<file path="src/rtl/line_scheduler.sv">
// line_scheduler: shares one line_drawer among N_REQ line clients.
// Define LINE_SCHED_PRIORITY_EN for fixed lowest-index-first arbitration.
module line_scheduler #(
   parameter int N_REQ = 2,
   parameter int W     = 11
) (
   input  logic               clk,
   input  logic               reset,
   input  logic [N_REQ-1:0]   req_valid,
   output logic [N_REQ-1:0]   req_ready,
   input  logic [N_REQ*W-1:0] req_x0,
   input  logic [N_REQ*W-1:0] req_y0,
   input  logic [N_REQ*W-1:0] req_x1,
   input  logic [N_REQ*W-1:0] req_y1,
   input  logic [N_REQ-1:0]   req_color,
   output logic [N_REQ-1:0]   req_done,
   output logic               drv_start,
   output logic [W-1:0]       drv_x0,
   output logic [W-1:0]       drv_y0,
   output logic [W-1:0]       drv_x1,
   output logic [W-1:0]       drv_y1,
   input  logic               drv_finished,
   output logic               pixel_wr,
   output logic               pixel_color,
   output logic               busy
);

   localparam int GW = (N_REQ > 1) ? $clog2(N_REQ) : 1;
   localparam logic [N_REQ-1:0] ONE = {{(N_REQ-1){1'b0}}, 1'b1};

   typedef enum logic [1:0] {
      IDLE,
      START,
      DRAW,
      DONE
   } state_t;

   typedef struct packed {
      logic         color;
      logic [W-1:0] x0;
      logic [W-1:0] y0;
      logic [W-1:0] x1;
      logic [W-1:0] y1;
   } job_t;

   state_t        state;
   state_t        state_nx;
   job_t          job_q;
   job_t          job_in;
   logic [GW-1:0] gnt_q;
   logic [GW-1:0] win;
   logic          win_vld;
   logic          accept;

`ifdef LINE_SCHED_PRIORITY_EN
   always_comb begin
      win     = '0;
      win_vld = 1'b0;
      for (int i = N_REQ - 1; i >= 0; i--) begin
         if (req_valid[i]) begin
            win     = GW'(i);
            win_vld = 1'b1;
         end
      end
   end
`else
   logic [GW-1:0] last_grant;
   logic [GW-1:0] cand;
   int            rr_idx;

   // Scan downward so the smallest offset from last_grant+1 wins.
   always_comb begin
      win     = '0;
      win_vld = 1'b0;
      cand    = '0;
      rr_idx  = 0;
      for (int k = N_REQ - 1; k >= 0; k--) begin
         rr_idx = int'(last_grant) + 1 + k;
         if (rr_idx >= N_REQ) rr_idx = rr_idx - N_REQ;
         cand = GW'(rr_idx);
         if (req_valid[cand]) begin
            win     = cand;
            win_vld = 1'b1;
         end
      end
   end

   always_ff @(posedge clk or negedge reset) begin
      if (!reset) begin
         last_grant <= GW'(N_REQ - 1);
      end else if (accept) begin
         last_grant <= win;
      end
   end
`endif

   // Gated by reset so no acceptance pulse leaks out while held in reset.
   assign accept = (state == IDLE) && win_vld && reset;

   always_comb begin
      job_in.color = req_color[win];
      job_in.x0    = req_x0[int'(win)*W +: W];
      job_in.y0    = req_y0[int'(win)*W +: W];
      job_in.x1    = req_x1[int'(win)*W +: W];
      job_in.y1    = req_y1[int'(win)*W +: W];
   end

   always_ff @(posedge clk or negedge reset) begin
      if (!reset) begin
         state <= IDLE;
         gnt_q <= '0;
         job_q <= '0;
      end else begin
         state <= state_nx;
         if (accept) begin
            gnt_q <= win;
            job_q <= job_in;
         end
      end
   end

   always_comb begin
      state_nx  = state;
      req_ready = '0;
      req_done  = '0;
      drv_start = 1'b0;
      pixel_wr  = 1'b0;
      unique case (state)
         IDLE: begin
            if (accept) begin
               req_ready = ONE << win;
               state_nx  = START;
            end
         end
         START: begin
            drv_start = 1'b1;
            state_nx  = DRAW;
         end
         DRAW: begin
            pixel_wr = !drv_finished;
            if (drv_finished) state_nx = DONE;
         end
         DONE: begin
            req_done = ONE << gnt_q;
            state_nx = IDLE;
         end
         default: state_nx = IDLE;
      endcase
   end

   assign busy        = (state != IDLE);
   assign pixel_color = job_q.color;
   assign drv_x0      = job_q.x0;
   assign drv_y0      = job_q.y0;
   assign drv_x1      = job_q.x1;
   assign drv_y1      = job_q.y1;

endmodule

</file>
<file path="config.mk">
export PLATFORM = asap7
export DESIGN_NAME = line_scheduler
export DESIGN_NICKNAME = d
export VERILOG_FILES = /design/src/rtl/line_scheduler.sv
export SDC_FILE = /design/constraint.sdc
export NUM_CORES = 1
export LEC_CHECK = 0
export BUFFER_PORTS_ARGS = -buffer_cell BUFx3_ASAP7_75t_R
export CAP_MARGIN = 20
export CORE_MARGIN = 1.2
export CORE_UTILIZATION = 44
export CORNER = WC
export DETAILED_ROUTE_END_ITERATION = 6
export PLACE_DENSITY = 0.79
export SLEW_MARGIN = 0
export SYNTH_ARGS = -nofsm -noshare
export SYNTH_HDL_FRONTEND = slang
export SYNTH_SLANG_ARGS = --single-unit
</file>
<file path="constraint.sdc">
# times in ps, capacitances in fF
create_clock -name clk -period 360 [get_ports clk]
set_clock_uncertainty 5 [all_clocks]
set_input_delay 36 -clock clk [delete_from_list [all_inputs] [get_ports clk]]
set_output_delay 36 -clock clk [all_outputs]
set_load 10 [all_outputs]
</file>
==> results_dict.tcl, run 1 <==
set metrics [dict create \
    status "finished, violations left" \
    violations "setup timing" \
    die_y_um 11.9 \
    synth_compound_area_frac 0.296 \
    ir_drop_mv 4.95 \
    diodes 0 \
    firstDrtPassIters 4 \
    max-cap-violations 0 \
    grtUsagem3 0.203 \
    start_util 0.461 \
    dieArea_um2 142 \
    yosysMostFrequentCell "INVx1" \
    nets 623 \
    busiest_layer "M3" \
    drc 0 \
    leakagePower_nw 704 \
    via_per_inst 6.24 \
    coreArea_um2 86.8 \
    hold_ws_ps 11.2 \
    fillers 462 \
    die_w_um 11.9 \
    grt_use_m4 0.0418 \
    netlist.area_leader.share 0.465 \
    r2r_start "state[1]" \
    powerDensity_nw_per_um2 15200 \
    io_pins 147 \
    ys_warn_count 1 \
    synth_area_leaders "DFFASRHQNx1, AO221x1, OA21x2, AND2x2, INVx1" \
    min_period_ps 386 \
    synth_top_cell_by_area "DFFASRHQNx1" \
    yosys-top-cells-count "INVx1, DFFASRHQNx1, AND2x2" \
    hold_class "in2reg" \
    gr-usage-m2 0.184 \
    worst_slew_pin_slew_ps 228 \
    arrival_ps 345 \
    slew_headroom 0.289 \
    htree_levels 2 \
    first_global_vias 3711 \
    min_path_cells 4 \
    drive_gt1_frac 0.635 \
    synthDistinctLibCells 19 \
    worst_r2r_path_depth 6 \
    yosysSeqAreaShare 0.465 \
    cts_tree "built" \
    syn_avg_cell_area_um2 0.144 \
    max_freq_ghz 2.59 \
    synth_flop_cell "DFFASRHQNx1" \
    cts_inserted_buffers 5 \
    finalSetupViolations 6 \
    holdCritStartpoint "req_x1[17]" \
    clock_path_buffers 2 \
    port_buffers 146 \
    syn_to_final_growth_pct 56.2 \
    cp-start-kind "flop" \
    ant_nets 0 \
    fin_ws_ps -26.4 \
    netlist_instances 278 \
    clk_latency_ps 85 \
    gp_routability_congestion 0.540 \
    synthArstFlopShare 1.00 \
    synth_comb_area_leader "compound AO/OA/AOI/OAI gates" \
    timing.final.crit_share 1.07 \
    grt_pass1_wl_um 1750 \
    dpl.hpwl_um 809 \
    critPathLaunch "state[1]" \
    rsz0062_at_grt "yes" \
    via_count 3724 \
    crit_type "reg2out" \
    worstPathRequired_ps 319 \
    hold_viol 0 \
    multiInputGateArea_um2 17.0 \
    netlist_area_um2 39.9 \
    cts_root_buf "BUFx2" \
    grt_use_total 0.0979 \
    seq_area_um2 18.6 \
    drt_first_iter_violations 141 \
    cts_sinks 49 \
    wl_um 1120 \
    synth_simple_gate_area_frac 0.124 \
    total_power_uw 946 \
    synth-adder-area-share 0 \
    clk_pin_slew_worst_paths_ps 72 \
    maxSlewViolCount 0 \
    fin_area_um2 62.4 \
    post_dp_cell_area_um2 55.8 \
    synth_xor_area_frac 0 \
    rows 34 \
    synth-seq-cells 49 \
    grt_max_degree 50 \
    wl_per_cell_um 1.88 \
    grt-ovfl-total 0 \
    end_kind "output port" \
    crit_fanout 2 \
]
## flip-flops by register name (all words and copies together), names as in the netlist
| name | cells |
|---|---|
| drv_y0 | 11 |
| drv_x0 | 11 |
| drv_y1 | 11 |
| pixel_color | 1 |
| drv_x1 | 11 |
| state | 2 |
| gnt_q | 1 |
| last_grant | 1 |
## cell usage in the layout (no fill, tap or decap)
cell and count:
BUFx3 144, BUFx2 64, INVx1 49, DFFASRHQNx1 49
TIEHIx1 49, OA21x2 46, AND2x2 46, AO221x1 38
BUFx6f 9, AO221x2 7, BUFx12f 4, AO21x1 3
INVx3 2, INVx2 2, AND3x1 2, AND2x4 2
BUFx4f 2, NAND2x2 1, AND3x2 1, AO21x2 1
OR3x1 1, OAI21x1 1, NOR2x2 1, NAND2x1 1
OR2x2 1, INVx4 1, BUFx8 1, BUFx10 1
## per-layer routing
| layer | wire length, µm | share of wire |
|---|---|---|
| M2 | 318 | 0.28 |
| M3 | 540 | 0.48 |
| M4 | 154 | 0.14 |
| M5 | 110 | 0.098 |
| M6 | 0 | 0 |
| M7 | 0 | 0 |
## area by class of cell
| type | instances | share of cell area |
|---|---|---|
| Multi-Input combinational cell | 152 | 0.272 |
| Tie cell | 49 | 0.0343 |
| Clock buffer | 6 | 0.00864 |
| Sequential cell | 49 | 0.298 |
| Inverter | 52 | 0.0374 |
| Tap cell | 68 | 0.0318 |
| Clock inverter | 2 | 0.00257 |
| Timing Repair Buffer | 219 | 0.316 |
## worst paths after layout
kind,endpoint,slack (ps)
max in group asynchronous,last_grant,223
worst min register to register,drv_x1[9],99
worst min-delay path,drv_x1[6],11
worst max-delay path,req_ready[1],-26
worst max register to register,drv_y1[0],-2
min in group asynchronous,state[1],17
## through the flow
step | setup WS (ps) | util | cells | TNS [ps]
2_1_floorplan | 1.06 | - | 326 | 0
3_3_place_gp | 38.6 | 0.643 | 528 | 0
3_5_place_dp | 34.1 | 0.643 | 528 | 0
4_1_cts | -28.8 | 0.710 | 596 | -93.3
5_1_grt | -43.7 | 0.719 | 597 | -312
6_report | -26.4 | 0.719 | 597 | -101
## power breakdown
group          internal (mW)  total [mW]  switching, mW
Combinational          0.241       0.637          0.396
Sequential             0.227       0.247         0.0198
Clock                 0.0208      0.0616         0.0408
## what timing repair did
item	in CTS	in global routing
gates cloned	1	0
endpoints found under the hold margin	52	0
pin swaps	6	2
hold buffers	48	0
setup endpoints to repair	6	52
resized for setup	24	14
setup buffers	13	1
## kinds of logic (layout without fill, tap and decap cells)
logic type,count (synthesis),count (layout)
AOI/OAI and AO/OA,96,96
buffers and inverters,76,279
DFF,49,49
other,1,49
and+or+nand+nor,56,56
## worst max-delay path: stages (launching register included)
cell and delay (ps):
DFFASRHQNx1 102, AND3x2 52, OAI21x1 23, BUFx6f 31, NOR2x2 15, BUFx6f 35
Power figures use the tool's default switching activity.
==> run 2, diff against run 1 <==
Settings changed: MAX_ROUTING_LAYER from default to M5.
==> run 2 against run 1 <==
The flow finishes with violations (hold timing, setup timing). Die area stayed put. Global-route usage is 2.9 points higher. Maximum frequency grew 0.92%. Register-to-register slack got worse by 6 ps. Worst hold slack lost 11 ps. Sequential share of layout area is 0.090 points lower. Total power shrank 0.18%.
==> results_dict.tcl, run 2 (synthesis results as in run 1) <==
set metrics [dict create \
    diodes 0 \
    final.setup.tns_ps -120 \
    cts_sinks 49 \
    ir_drop_mv 5.22 \
    ant_nets 0 \
    drc 0 \
    via_per_inst 6.21 \
    dpl.hpwl_um 817 \
    via_count 3715 \
    nets 624 \
    wl_per_cell_um 1.98 \
    status "finished, violations left" \
    m3_wirelength_um 586 \
    end_kind "output port" \
    total_power_uw 944 \
    fin_area_um2 62.6 \
    m4_length_um 139 \
    fin_ws_ps -22.9 \
    post-route-util 0.722 \
    hold_ws_ps -0.0902 \
    syn_to_final_growth_pct 56.7 \
    rsz0062_at_grt "yes" \
    violations "hold timing, setup timing" \
    clk_latency_ps 83 \
    post_dp_cell_area_um2 55.8 \
    cts_inserted_buffers 5 \
    drive_gt1_frac 0.636 \
    top_layer_used "M5" \
    hold_viol 3 \
    wl_m2_um 348 \
    critPathLaunch "state[1]" \
    fillers 451 \
    grt_pass1_wl_um 1740 \
    grt_max_degree 50 \
    gp_routability_congestion 0.599 \
    slew_headroom 0.309 \
    crit_type "reg2out" \
    leakagePower_nw 716 \
    start_util 0.461 \
    rows 34 \
    htree_levels 2 \
    pre_cts_ws_ps 37.2 \
    r2r_start "state[1]" \
    cp-start-kind "flop" \
    mostFrequentLayoutCells "BUFx3, BUFx2, INVx1, DFFASRHQNx1, TIEHIx1" \
    cts_root_buf "BUFx2" \
    drt_first_iter_violations 104 \
    worstPathRequired_ps 319 \
    min_period_ps 383 \
    hold_class "in2async" \
    clk_pin_slew_worst_paths_ps 66 \
    first_global_vias 3677 \
    cts_tree "built" \
    arrival_ps 342 \
    die_w_um 11.9 \
    final_common_cell "BUFx3" \
    coreArea_um2 86.8 \
    io_pins 147 \
    max-cap-violations 0 \
    die_y_um 11.9 \
    dieArea_um2 142 \
    finalSetupViolations 13 \
    crit_fanout 2 \
    port_buffers 146 \
    powerDensity_nw_per_um2 15100 \
    wl_um 1190 \
    worst_slew_pin_slew_ps 221 \
    max_freq_ghz 2.61 \
    firstDrtPassIters 4 \
    grt-ovfl-total 0 \
    clock_path_buffers 2 \
    timing.final.crit_share 1.06 \
    maxSlewViolCount 0 \
    grt_use_total 0.127 \
]
==> run 2: path summary, 6_finish.rpt <==
check | endpoint | slack [ps] | cells after the start
worst max register to register | drv_y1[2] | -8 | 6
worst min register to register | drv_y1[1] | 99 | 2
worst min-delay path | drv_y1[6] | -0.09 | 2
worst max-delay path | req_ready[1] | -23 | 5
min in group clk | drv_x1[2] | 15 | 4
max in group asynchronous | last_grant | 248 | 2
==> run 2: what timing repair did <==
item                       CTS  global route
gates cloned                 0             4
pin swaps                    4             4
gates resized for setup     26            21
hold endpoints to repair    42             4
setup endpoints to repair    6            45
hold buffers                43             4
setup buffers               12             3
==> run 2: layer usage <==
| metal | GRT usage | vias to the layer above |
|---|---|---|
| M2 | 0.186 | 1902 |
| M5 | 0.0544 | 0 |
| M7 | - | - |
| M4 | 0.0358 | 95 |
| M3 | 0.201 | 319 |
| M6 | - | 0 |
| M1 | - | 1399 |
==> run 2: critical path, cell delays in order, from the launching register on <==
cell and delay, ps:
DFFASRHQNx1 101, AND3x2 50, OAI21x1 23, BUFx6f 32, NOR2x2 16, BUFx6f 35
==> run 2: layout make-up <==
type                       instances  area [µm²]  area share
timing repair buffer             220        20.0       0.320
sequential                        49        18.6       0.297
multi-input combinational        152        17.0       0.271
inverter                          52        2.32      0.0370
tie                               49        2.14      0.0342
tap                               68        1.98      0.0317
clock buffer                       8       0.583     0.00932
==> run 2: stage by stage <==
stage | std cells | hold slack [ps]
2_1_floorplan | 326 | -11.8
3_3_place_gp | 528 | 67.5
3_5_place_dp | 528 | 68.8
4_1_cts | 589 | 1.01
5_1_grt | 598 | 2.28
6_report | 598 | -0.0902
==> run 2: report_power, final <==
group,total [mW],internal (mW),switching [mW],leakage [nW]
logic,0.642,0.245,0.397,581
clock network,0.0547,0.0175,0.0372,7.54
registers,0.247,0.227,0.0196,127
==> run 3, diff against run 2 <==
Settings changed: TNS_END_PERCENT from default to 30.
==> run 3 against run 2 <==
The flow still finishes with violations (hold timing, setup timing). Clock-buffer cell count is the same. Sequential share of layout area grew 0.41 points. Non-clock buffer count shrank 5. Clock power is essentially flat. First-iteration DRC count grew 18%. Register-to-register slack is essentially flat. Wire length shrank 2.3%. Critical path depth is the same. Die area is the same. Largest power group unchanged. Highest routed layer unchanged.
==> results_dict.tcl, run 3 (synthesis results as in run 1) <==
set metrics [dict create \
    wl_m2_um 338 \
    grt-ovfl-total 0 \
    post_dp_cell_area_um2 55.8 \
    rows 34 \
    total_power_uw 927 \
    ir_drop_mv 5.14 \
    maxSlewViolCount 0 \
    end_kind "output port" \
    crit_fanout 2 \
    hold_ws_ps -1.21 \
    die_w_um 11.9 \
    start_util 0.461 \
    r2r_start "state[0]" \
    m3_wirelength_um 561 \
    fin_area_um2 61.7 \
    slew_headroom 0.293 \
    violations "hold timing, setup timing" \
    crit_type "reg2out" \
    ff2ff_setup_slack_ps -9 \
    wl_um 1160 \
    cts_inserted_buffers 5 \
    hold_viol 5 \
    coreArea_um2 86.8 \
    grt_pass1_wl_um 1720 \
    leakagePower_nw 693 \
    multiInputGateArea_um2 16.9 \
    syn_to_final_growth_pct 54.6 \
    grt_use_total 0.126 \
    clk_latency_ps 84 \
    final_common_cell "BUFx3" \
    nets 619 \
    grt_max_degree 50 \
    dieArea_um2 142 \
    clock_path_buffers 2 \
    cts_root_buf "BUFx2" \
    cts_tree "built" \
    drt_first_iter_violations 123 \
    drc 0 \
    powerDensity_nw_per_um2 15000 \
    hold_class "in2async" \
    fillers 464 \
    worstPathRequired_ps 319 \
    mostFrequentLayoutCells "BUFx3, BUFx2, INVx1, DFFASRHQNx1, TIEHIx1" \
    port_buffers 146 \
    wl_per_cell_um 1.95 \
    gp_routability_congestion 0.599 \
    firstDrtPassIters 4 \
    via_per_inst 6.23 \
    first_global_vias 3637 \
    dpl.hpwl_um 817 \
    worst_slew_pin_slew_ps 226 \
    rsz0062_at_grt "yes" \
    arrival_ps 342 \
    m4_length_um 147 \
    min_period_ps 383 \
    htree_levels 2 \
    diodes 0 \
    finalSetupViolations 13 \
    die_y_um 11.9 \
    timing.final.crit_share 1.06 \
    seq_area_um2 18.6 \
    io_pins 147 \
    drive_gt1_frac 0.630 \
    via_count 3696 \
    post-route-util 0.712 \
    max_freq_ghz 2.61 \
    cp-start-kind "flop" \
    fin_ws_ps -23.3 \
    max-cap-violations 0 \
    clk_pin_slew_worst_paths_ps 67 \
    status "finished, violations left" \
    cts_sinks 49 \
    ant_nets 0 \
    rr_endpoint "drv_y1[2]" \
    worst_r2r_path_depth 6 \
]
[run 3: changes by cell type in the layout (fill, tap and decap cells not counted), sizes merged]
cell / change
BUF: -5
[run 3: worst max path at each step]
stage,slack (ps),endpoint,depth (start not counted),startpoint
2_1_floorplan,1,req_ready[0],5,state[0]
3_3_place_gp,42,drv_x1[5],5,state[1]
3_5_place_dp,37,drv_y1[5],5,last_grant
4_1_cts,-25,req_ready[1],5,state[0]
5_1_grt,-42,req_ready[1],5,state[1]
6_report,-23,req_ready[1],5,state[0]
[run 3: cell type report]
class                           instances  area share
Tie cell                               49      0.0347
Multi-Input combinational cell        152       0.274
Tap cell                               68      0.0321
Inverter                               52      0.0375
Timing Repair Buffer                  215       0.311
Clock buffer                            8     0.00945
Sequential cell                        49       0.301
[run 3: through the flow]
stage | hold WS, ps | worst slack [ps] | std cells | setup TNS [ps]
after floorplan | -11.8 | 1.06 | 326 | 0
after global placement | 67.5 | 42.1 | 528 | 0
after detailed placement | 68.8 | 37.2 | 528 | 0
after CTS | 1.01 | -25.3 | 586 | -86.1
after global routing | 3.12 | -41.6 | 593 | -469
final | -1.21 | -23.3 | 593 | -127
[run 3: power breakdown]
group / total (mW) / internal [mW] / switching (mW)
clock: 0.0548 / 0.0175 / 0.0374
combinational: 0.625 / 0.233 / 0.392
sequential: 0.247 / 0.227 / 0.0196
total: 0.927 / 0.477 / 0.449
[run 3: critical path, cell delays in order (launching register included)]
cell and delay [ps]:
DFFASRHQNx1 101, AND3x2 50, OAI21x1 23, BUFx6f 32, NOR2x2 16, BUFx6f 35
[run 3: repair_timing]
item	in CTS	in global routing
setup buffers	9	2
hold buffers	43	4
pin swaps	3	1
cloned	0	2
endpoints found under the hold margin	42	4
endpoints found under the setup margin	6	45
gates resized for setup	23	11
[run 3: routing by layer]
layer,track usage,part of all wire
M6,-,0
M2,0.184,0.29
M4,0.0389,0.13
M5,0.0544,0.094
M7,-,0
M3,0.197,0.48
